### config.mk
export PLATFORM = ihp-sg13g2
export DESIGN_NAME = eg4_rstgen_flat
export DESIGN_NICKNAME = d
export VERILOG_FILES = /design/src/rtl/eg4_rstgen_if.sv /design/src/rtl/eg4_rstgen.sv /design/src/flat_wrapper.sv
export SDC_FILE = /design/constraint.sdc
export NUM_CORES = 1
export LEC_CHECK = 0
export BUFFER_PORTS_ARGS = -buffer_cell sg13g2_buf_2
export CAP_MARGIN = 20
export CORE_MARGIN = 17
export CORE_UTILIZATION = 56
export DETAILED_ROUTE_END_ITERATION = 6
export PLACE_DENSITY = 0.77
export SLEW_MARGIN = 20
export SYNTH_ARGS = -nofsm -noshare
export SYNTH_HDL_FRONTEND = slang
export SYNTH_SLANG_ARGS = --single-unit
### constraint.sdc
create_clock -name clk -period 1.6 [get_ports clk]
set_input_delay 0.16 -clock clk [delete_from_list [all_inputs] [get_ports clk]]
set_output_delay 0.16 -clock clk [all_outputs]
set_load 0.01 [all_outputs]
### src/rtl/eg4_rstgen_if.sv
// Reset/timebase bundle between eg4_rstgen and the system top.
// Latency: n/a (wiring only); master drives resets and strobes, slave drives the button.
// Backpressure: none, every signal is a level or a free-running strobe.
interface eg4_rstgen_if;
  logic ext_reset;  // raw board button, active-low
  logic pwr_rst;    // power-on reset, active-high
  logic sys_rst;    // system reset, active-high
  logic sys_us;     // 1-cycle strobe per microsecond
  logic sys_ms;     // 1-cycle strobe per millisecond
  logic sys_ready;  // high only while the system runs

  modport master (
    input  ext_reset,
    output pwr_rst, sys_rst, sys_us, sys_ms, sys_ready
  );

  modport slave (
    output ext_reset,
    input  pwr_rst, sys_rst, sys_us, sys_ms, sys_ready
  );
endinterface

### src/rtl/eg4_rstgen.sv
// Reset sequencer + us/ms timebase: PWR -> SYS -> RUN, debounced button forces BTN.
// Latency: strobes/resets registered; state outputs change 1 cycle after the deciding sys_ms.
// Backpressure: none. Macro CONFIG_RST_BTN_PWR_EN: button release restarts from PWR.
module eg4_rstgen #(
  parameter int CLK_FREQ = 50000000,
  parameter int PWR_MS   = 10,
  parameter int RST_MS   = 2,
  parameter int DEB_MS   = 5
) (
  input  logic          clk,
  input  logic          rst,
  eg4_rstgen_if.master  rg
);

  localparam int          US_DIV  = CLK_FREQ / 1000000;
  localparam logic [7:0]  US_LAST = 8'(US_DIV - 1);
  localparam logic [9:0]  MS_LAST = 10'd999;
  localparam logic [7:0]  PWR_T   = 8'(PWR_MS);
  localparam logic [7:0]  RST_T   = 8'(RST_MS);
  localparam logic [3:0]  DEB_T   = 4'(DEB_MS);

  typedef enum logic [1:0] {
    ST_PWR = 2'd0,
    ST_SYS = 2'd1,
    ST_RUN = 2'd2,
    ST_BTN = 2'd3
  } state_t;

  // timebase
  logic [7:0] us_cnt_q, us_cnt_d;
  logic [9:0] ms_cnt_q, ms_cnt_d;
  logic       us_tick, ms_tick;
  logic       sys_us_q, sys_ms_q;

  // button path
  logic       btn_s1_q, btn_s2_q;
  logic       btn_q, btn_d;
  logic [3:0] deb_cnt_q, deb_cnt_d;

  // sequencer
  state_t     state_q, state_d;
  logic [7:0] tmr_q, tmr_d;
  logic       pwr_rst_q, pwr_rst_d;
  logic       sys_rst_q, sys_rst_d;
  logic       ready_q, ready_d;

  // Free-running divider; the strobes are registered copies of the wrap conditions.
  always_comb begin
    us_tick  = (us_cnt_q == US_LAST);
    ms_tick  = us_tick && (ms_cnt_q == MS_LAST);
    us_cnt_d = us_tick ? 8'd0 : us_cnt_q + 8'd1;
    ms_cnt_d = ms_cnt_q;
    if (us_tick) begin
      ms_cnt_d = ms_tick ? 10'd0 : ms_cnt_q + 10'd1;
    end
  end

  // Divider state and strobe registers.
  always_ff @(posedge clk or posedge rst) begin
    if (rst) begin
      us_cnt_q <= 8'd0;
      ms_cnt_q <= 10'd0;
      sys_us_q <= 1'b0;
      sys_ms_q <= 1'b0;
    end else begin
      us_cnt_q <= us_cnt_d;
      ms_cnt_q <= ms_cnt_d;
      sys_us_q <= us_tick;
      sys_ms_q <= ms_tick;
    end
  end

  // Two-flop synchroniser for the asynchronous button, idle level = released.
  always_ff @(posedge clk or posedge rst) begin
    if (rst) begin
      btn_s1_q <= 1'b1;
      btn_s2_q <= 1'b1;
    end else begin
      btn_s1_q <= rg.ext_reset;
      btn_s2_q <= btn_s1_q;
    end
  end

  // Debounce: the synced level must differ from btn on DEB_MS consecutive ms samples.
  always_comb begin
    btn_d     = btn_q;
    deb_cnt_d = deb_cnt_q;
    if (sys_ms_q) begin
      if (btn_s2_q != btn_q) begin
        if (deb_cnt_q + 4'd1 == DEB_T) begin
          btn_d     = btn_s2_q;
          deb_cnt_d = 4'd0;
        end else begin
          deb_cnt_d = deb_cnt_q + 4'd1;
        end
      end else begin
        deb_cnt_d = 4'd0;
      end
    end
  end

  // Debounced button level and its sample counter.
  always_ff @(posedge clk or posedge rst) begin
    if (rst) begin
      btn_q     <= 1'b1;
      deb_cnt_q <= 4'd0;
    end else begin
      btn_q     <= btn_d;
      deb_cnt_q <= deb_cnt_d;
    end
  end

  // Next state, state timer and next-cycle output levels decoded from the next state.
  always_comb begin
    state_d = state_q;
    case (state_q)
      ST_PWR: if (sys_ms_q && (tmr_q + 8'd1 == PWR_T)) state_d = ST_SYS;
      ST_SYS: if (sys_ms_q && (tmr_q + 8'd1 == RST_T)) state_d = ST_RUN;
      ST_RUN: if (!btn_q) state_d = ST_BTN;
      ST_BTN: begin
        if (btn_q) begin
`ifdef CONFIG_RST_BTN_PWR_EN
          state_d = ST_PWR;
`else
          state_d = ST_SYS;
`endif
        end
      end
      default: state_d = ST_PWR;
    endcase

    // Timer restarts on any state change so the new state counts from 0.
    tmr_d = (state_d != state_q) ? 8'd0 : tmr_q + {7'd0, sys_ms_q};

`ifdef CONFIG_RST_BTN_PWR_EN
    pwr_rst_d = (state_d == ST_PWR) || (state_d == ST_BTN);
`else
    pwr_rst_d = (state_d == ST_PWR);
`endif
    sys_rst_d = (state_d != ST_RUN);
    ready_d   = (state_d == ST_RUN);
  end

  // State register and registered reset/ready outputs.
  always_ff @(posedge clk or posedge rst) begin
    if (rst) begin
      state_q   <= ST_PWR;
      tmr_q     <= 8'd0;
      pwr_rst_q <= 1'b1;
      sys_rst_q <= 1'b1;
      ready_q   <= 1'b0;
    end else begin
      state_q   <= state_d;
      tmr_q     <= tmr_d;
      pwr_rst_q <= pwr_rst_d;
      sys_rst_q <= sys_rst_d;
      ready_q   <= ready_d;
    end
  end

  assign rg.pwr_rst   = pwr_rst_q;
  assign rg.sys_rst   = sys_rst_q;
  assign rg.sys_us    = sys_us_q;
  assign rg.sys_ms    = sys_ms_q;
  assign rg.sys_ready = ready_q;

endmodule

### src/flat_wrapper.sv
// flat-port wrapper written by rule: the top's interface ports become plain ports
module eg4_rstgen_flat 
#(
  parameter int CLK_FREQ = 50000000,
  parameter int PWR_MS   = 10,
  parameter int RST_MS   = 2,
  parameter int DEB_MS   = 5
)
  (clk, rst, rg_ext_reset, rg_pwr_rst, rg_sys_rst, rg_sys_us, rg_sys_ms, rg_sys_ready);
  eg4_rstgen_if rg_i ();
  input  logic clk;
  input  logic rst;
  input wire logic [$bits(rg_i.ext_reset)-1:0] rg_ext_reset;
  output wire logic [$bits(rg_i.pwr_rst)-1:0] rg_pwr_rst;
  output wire logic [$bits(rg_i.sys_rst)-1:0] rg_sys_rst;
  output wire logic [$bits(rg_i.sys_us)-1:0] rg_sys_us;
  output wire logic [$bits(rg_i.sys_ms)-1:0] rg_sys_ms;
  output wire logic [$bits(rg_i.sys_ready)-1:0] rg_sys_ready;
  assign rg_i.ext_reset = rg_ext_reset;
  assign rg_pwr_rst = rg_i.pwr_rst;
  assign rg_sys_rst = rg_i.sys_rst;
  assign rg_sys_us = rg_i.sys_us;
  assign rg_sys_ms = rg_i.sys_ms;
  assign rg_sys_ready = rg_i.sys_ready;
  eg4_rstgen #(.CLK_FREQ(CLK_FREQ), .PWR_MS(PWR_MS), .RST_MS(RST_MS), .DEB_MS(DEB_MS)) u_core (.clk(clk), .rst(rst), .rg(rg_i));
endmodule
==> summary.txt, run 1 <==
Place
  – Placed Area: 3520 µm²
  – Final HPWL DP: 3.38 mm
  – IO buf count: 7
  – RD Place Congestion: 0.437

Clocking
  – Root Buffer: buf_4
  – Clk slew on worst S/H paths: 0.04 ns
  – Clock tree buffer depth: 2
  – CTS tree: built
  – Post-CTS setup buffers: 0
  – Clk sinks: 40
  – Cts repair resizes: 0
  – Hold Buf Count CTS: 0
  – Clock Latency Late Sink: 0.22 ns
  – H-Tree Depth: 3
  – Num CTS Buffers: 9

Critical path
  – Max FO, Critical Path: 6
  – CP max stage delay: 0.24 ns
  – Nature of the critical path startpoint: register
  – Worst EP required: 1.70 ns
  – WP data arrival: 1.43 ns
  – Crit path capture type: register
  – Crit-path cells: nor2b_1 > and4_1 > nand4_1 > buf_1 > or4_1 > nand3_1
  – Slowest cell on crit path: dfrbpq_1
  – Reg2reg path depth: 6
  – R2r endpoint: u_core.ms_cnt_q[7]
  – Crit path capture: u_core.ms_cnt_q[7]
  – Worst Setup Path Type: reg -> reg
  – Crit path launch: u_core.us_cnt_q[0]
  – Reg2reg setup slack: 0.27 ns
  – Reg-to-Reg Start: u_core.us_cnt_q[0]

Power and ir drop
  – Maximum vdd drop: 3.59 mV
  – Power Density: 487 nW/µm²
  – Tot Pwr: 1780 µW
  – Lkg Pwr: 0.155 µW

Run status
  – Status: finished clean

Synth
  – Compound-Gate Fraction of Synth Area: 0.0580
  – Flops & latches, synth: 40
  – Simple-Gate Fraction of Synth Area: 0.226
  – Sequential area share after synthesis: 0.570
  – Yosys cell types: 27
  – Post-Synthesis Cells: 187
  – Cell area after synthesis: 3440 µm²
  – Post-Syn Area per Cell: 18.4 µm²
  – Number of synthesis warnings: 1
  – Mux cell area share after synthesis: 0.0158
  – Syn nets: 190
  – Post-synthesis xor/xnor area fraction: 0.0970
  – Largest family of logic cells by synthesized area: simple AND/OR/NAND/NOR gates

GRT
  – Pin count of the biggest net entering global routing: 9
  – Number of global-route vias before repair: 1,369
  – GRT Residual Overflow: 0
  – Initial antenna violation count: 0
  – First-pass GRT wire length: 7.78 mm
  – Tot GR Track Use: 0.0550

Cells and area
  – Layout area overhead: 6.07%
  – Commonest non-fill, non-tap cell in the layout: dfrbpq_1
  – ANT cells: 0
  – Post-layout util: 0.621
  – Design area: 3650 µm²
  – Most frequent cells in the layout: dfrbpq_1, nor2_1, xnor2_1
  – Filler instances: 302
  – Layout cell share with drive strength beyond 1: 0.0913
  – Nets: 213

Route
  – Final ANT Viol Nets: 0
  – Vias/cell: 6.45
  – Vias post-DR: 1,342
  – Post-DR wirelength/cell: 21.6 µm
  – DR iter-0 viols: 67
  – Total routed wirelength: 4.50 mm
  – DRT Pass-1 Iters: 4
  – Drt drc: 0

STA
  – Setup tns final: 0 ns
  – RSZ-0062 raised after global routing: false
  – Slew margin rel.: 0.878
  – Endpoints failing setup: 0
  – Final min period: 1.33 ns
  – Max-slew violations: 0
  – Final Skew: 0.00487 ns
  – Final period util: 0.833
  – Max Clk Rate: 751 MHz
  – Slew @ Worst Pin: 0.305 ns
  – Max-fanout violation count: 0
  – Final hold vios: 0
  – Hold Slack: 0.0488 ns

Floorplan
  – Row count: 20
  – Die width: 112 µm
  – Core footprint: 5880 µm²
  – Tap cell count: 0
  – Ports: 8
  – DIE AREA: 12,600 µm²
  – Starting Density: 0.585
  – Height of the die: 112 µm

Hold path
  – Worst Hold Class: in -> reg

Flow run
  – Max capacitance violation total: 0
-- state kept, by name, summed over array words and instances, names as in the netlist, 2 cells and up --
| name | flops |
|---|---|
| u_core.tmr_q | 8 |
| u_core.us_cnt_q | 8 |
| u_core.ms_cnt_q | 10 |
| u_core.deb_cnt_q | 4 |
| u_core.state_q | 2 |
-- final cells by class --
type	instances	area (µm²)	share of cell area
timing repair buffer	17	140	0.0383
clock buffer	9	131	0.0358
sequential	40	1960	0.537
multi-input combinational	132	1360	0.374
inverter	10	54.4	0.0149
-- worst max-delay path: cells and delay by family, from the launching register on --
kind	cells	cell delay (ns)
buffers and inverters	1	0.15
flip-flops	1	0.24
AND/OR/NAND/NOR	5	0.82
-- cell families (layout without fill, tap and decap cells) --
family                 after synthesis  after routing
AND/OR/NAND/NOR                     85             85
flip-flops                          40             40
buffers and inverters               15             36
AO/OA/AOI/OAI                       21             21
multiplexers                         3              3
XOR/XNOR                            23             23
-- routing by layer --
metal / wire (µm) / part of all wire / GRT usage / vias up
Metal4: 48 / 0.011 / 0 / 0
Metal5: 0 / 0 / 0 / -
Metal3: 1860 / 0.41 / 0.0855 / 16
Metal1: - / - / - / 711
Metal2: 2590 / 0.58 / 0.141 / 615
-- synthesized netlist by cell type --
cell,count,area [µm²]
nor4_1,3,32.7
and2_1,6,54.4
buf_8,1,23.6
a21o_1,2,25.4
buf_4,1,14.5
a21oi_1,8,72.6
nor2_2,1,10.9
inv_1,10,54.4
xor2_1,9,131
nor2_1,19,138
or2_1,4,36.3
o21ai_1,10,90.7
nand2b_1,5,45.4
and4_1,5,72.6
buf_2,1,9.07
a22oi_1,1,10.8
or4_1,2,29.0
nand3b_1,1,12.7
nand2_1,12,87.1
nor3_1,4,36.3
nand3_1,11,99.8
mux2_1,3,54.4
xnor2_1,14,203
nand4_1,7,76.2
buf_1,2,14.5
nor2b_1,5,45.4
dfrbpq_1,40,1960
-- power by group --
group	internal [µW]	switching, µW
registers	1340	0.790
logic	4.18	13.1
clock network	206	210
-- metrics by stage --
step                worst slack (ns)  std cells
floorplan                      0.417        187
global placement               0.349        199
detailed placement             0.262        199
CTS                            0.259        208
global route                   0.179        208
finish                         0.268        208
-- how the worst min path moves through the flow --
stage,startpoint,end,slack [ns],cells past startpoint
2_1_floorplan,u_core.btn_s1_q,u_core.btn_s2_q,0.18,0
3_3_place_gp,u_core.btn_s1_q,u_core.btn_s2_q,0.21,0
3_5_place_dp,u_core.btn_s1_q,u_core.btn_s2_q,0.21,0
4_1_cts,rg_ext_reset,u_core.btn_s1_q,0.04,2
5_1_grt,rg_ext_reset,u_core.btn_s1_q,0.04,2
6_report,rg_ext_reset,u_core.btn_s1_q,0.05,2
(Power assumes the default switching activity.)
==> inputs of run 2 (changes only) <==
- CORE_UTILIZATION: 56 -> 54
- clock period: 1.6 -> 1.2 ns (I/O delays scaled with it)
==> summary.txt, run 2 (synthesis results as in run 1) <==
Cells and area
  – Register area: 1970 µm²
  – Layout area overhead: 9.12%
  – Top flop regs: u_core.ms_cnt_q: 10 flops, u_core.tmr_q: 8 flops, u_core.us_cnt_q: 8 flops
  – Design area: 3750 µm²
  – Most frequent cells in the layout: dfrbpq_1, nor2_1, buf_1
  – Finished Layout Cells: 219
  – Post-layout util: 0.627
  – Area of the multi-input gates: 1380 µm²
  – Commonest non-fill, non-tap cell in the layout: dfrbpq_1
  – ANT cells: 0
  – Nets: 224
  – Filler instances: 308
  – Max FFs per register: 10
  – Layout cell share with drive strength beyond 1: 0.110
  – Biggest register: u_core.ms_cnt_q

Floorplan
  – Core footprint: 5990 µm²
  – Height of the die: 114 µm
  – Ports: 8
  – Starting Density: 0.575
  – DIE AREA: 13,000 µm²
  – Row count: 20
  – Die width: 114 µm
  – Tap cell count: 0

Route
  – Final ANT Viol Nets: 0
  – DRT Pass-1 Iters: 4
  – Drt drc: 0
  – DR iter-0 viols: 155
  – Vias/cell: 6.47
  – Vias post-DR: 1,418
  – Total routed wirelength: 5.18 mm
  – Post-DR wirelength/cell: 23.6 µm

STA
  – Max-fanout violation count: 0
  – Final period util: 0.928
  – Endpoints failing setup: 0
  – Setup tns final: 0 ns
  – Final hold vios: 0
  – Slew @ Worst Pin: 0.347 ns
  – Max Clk Rate: 898 MHz
  – Max-slew violations: 0
  – Final min period: 1.11 ns
  – RSZ-0062 raised after global routing: false
  – Final Skew: 0.00447 ns
  – Slew margin rel.: 0.862

Critical path
  – WP buf/inv: 1
  – Critical Path Stages: 6
  – WP data arrival: 1.21 ns
  – Nature of the critical path startpoint: register
  – Worst Setup Path Type: reg -> reg
  – Max FO, Critical Path: 5
  – Cell family with most CP delay: simple AND/OR/NAND/NOR gates
  – Crit path capture type: register
  – CP max stage delay: 0.19 ns
  – Reg2reg path depth: 6
  – Slowest cell on crit path: dfrbpq_1
  – Worst EP required: 1.30 ns
  – Crit-path cells: nor2b_2 > and4_1 > nand4_1 > buf_2 > or4_1 > o21ai_1

Clocking
  – Clk slew on worst S/H paths: 0.04 ns
  – Num CTS Buffers: 9
  – CTS tree: built
  – Clk sinks: 40
  – Root Buffer: buf_4
  – Clock tree buffer depth: 2
  – Clock Latency Late Sink: 0.23 ns
  – H-Tree Depth: 3

Place
  – Placed insts: 205
  – IO buf count: 7
  – RD Place Congestion: 0.457
  – Placed Area: 3560 µm²
  – Final HPWL DP: 3.63 mm

GRT
  – Pin count of the biggest net entering global routing: 9
  – Number of global-route vias before repair: 1,416
  – Initial antenna violation count: 0
  – GR peak layer: Metal2
  – Tot GR Track Use: 0.0612
  – Grt Metal3 use: 0.0808
  – Metal2 Usage GRT: 0.174
  – First-pass GRT wire length: 8.55 mm
  – GRT Metal4 Usage: 0.00149
  – GRT Residual Overflow: 0

Hold path
  – Worst Hold Class: reg -> reg
  – Cells on Worst Hold Path: 0

Power and ir drop
  – Lkg Pwr: 0.156 µW
  – Sequential Power Share: 0.751
  – Sw power: 311 µW
  – Maximum vdd drop: 6.93 mV
  – Combinational share of power: 0.011
  – Int Power: 2070 µW
  – Sw frac: 0.130
  – Clock share of power: 0.237
  – Power Density: 635 nW/µm²

Run status
  – Status: finished clean

Flow run
  – Max capacitance violation total: 0
[run 2: changes by cell type in the layout (fill, tap and decap cells not counted), sizes merged]
cell         before  now
dlygate4sd3       0    1
buf              26   36
[run 2: final cells by class]
class | instances | share of cell area
multi-input combinational | 132 | 0.366
clock buffer | 9 | 0.0348
timing repair buffer | 28 | 0.0609
sequential | 40 | 0.523
inverter | 10 | 0.0145
[run 2: worst register-to-register path: stages (launching register included)]
cell and delay [ns]:
dfrbpq_1 0.19, nor2b_2 0.10, and4_1 0.18, nand4_1 0.10
buf_2 0.12, or4_1 0.19, o21ai_1 0.10
[run 2: stage by stage]
| step | setup slack, ns | hold slack, ns | power [µW] |
|---|---|---|---|
| floorplan | 0.0167 | 0.171 | 1830 |
| CTS | 0.00811 | 0.197 | 2400 |
| detailed placement | 0.0528 | 0.186 | 1840 |
| finish | 0.0870 | 0.195 | 2380 |
| global route | 0.000360 | 0.199 | 2440 |
| global placement | 0.0989 | 0.184 | 1830 |
[run 2: worst paths after layout]
check | startpoint | endpoint | slack, ns
setup / recovery | u_core.us_cnt_q[0] | u_core.ms_cnt_q[8] | 0.09
hold / removal | u_core.btn_s1_q | u_core.btn_s2_q | 0.20
setup reg to reg | u_core.us_cnt_q[0] | u_core.ms_cnt_q[8] | 0.09
hold reg to reg | u_core.btn_s1_q | u_core.btn_s2_q | 0.20
max in group asynchronous | rst | u_core.deb_cnt_q[2] | 0.60
min in group asynchronous | rst | u_core.ms_cnt_q[9] | 0.24
[run 2: routing by layer]
layer	share of wire	wire [µm]
Metal2	0.58	3020
Metal3	0.38	1970
Metal4	0.036	188
Metal5	0	0
[run 2: power by group through the flow]
stage / Sequential [µW] / Clock [µW] / Combinational [µW]
detailed placement: 1810 / 0 / 24.7
CTS: 1790 / 581 / 26.8
global placement: 1810 / 0 / 23.2
global route: 1790 / 625 / 29.1
floorplan: 1810 / 0 / 13.3
finish: 1790 / 566 / 26.5
[run 2: repair_timing]
action                                  4_1_cts  5_1_grt
endpoints found under the setup margin        0        6
resized for setup                             0        6
setup buffers                                 0        4
hold endpoints to repair                      1        0
hold buffers                                  1        0
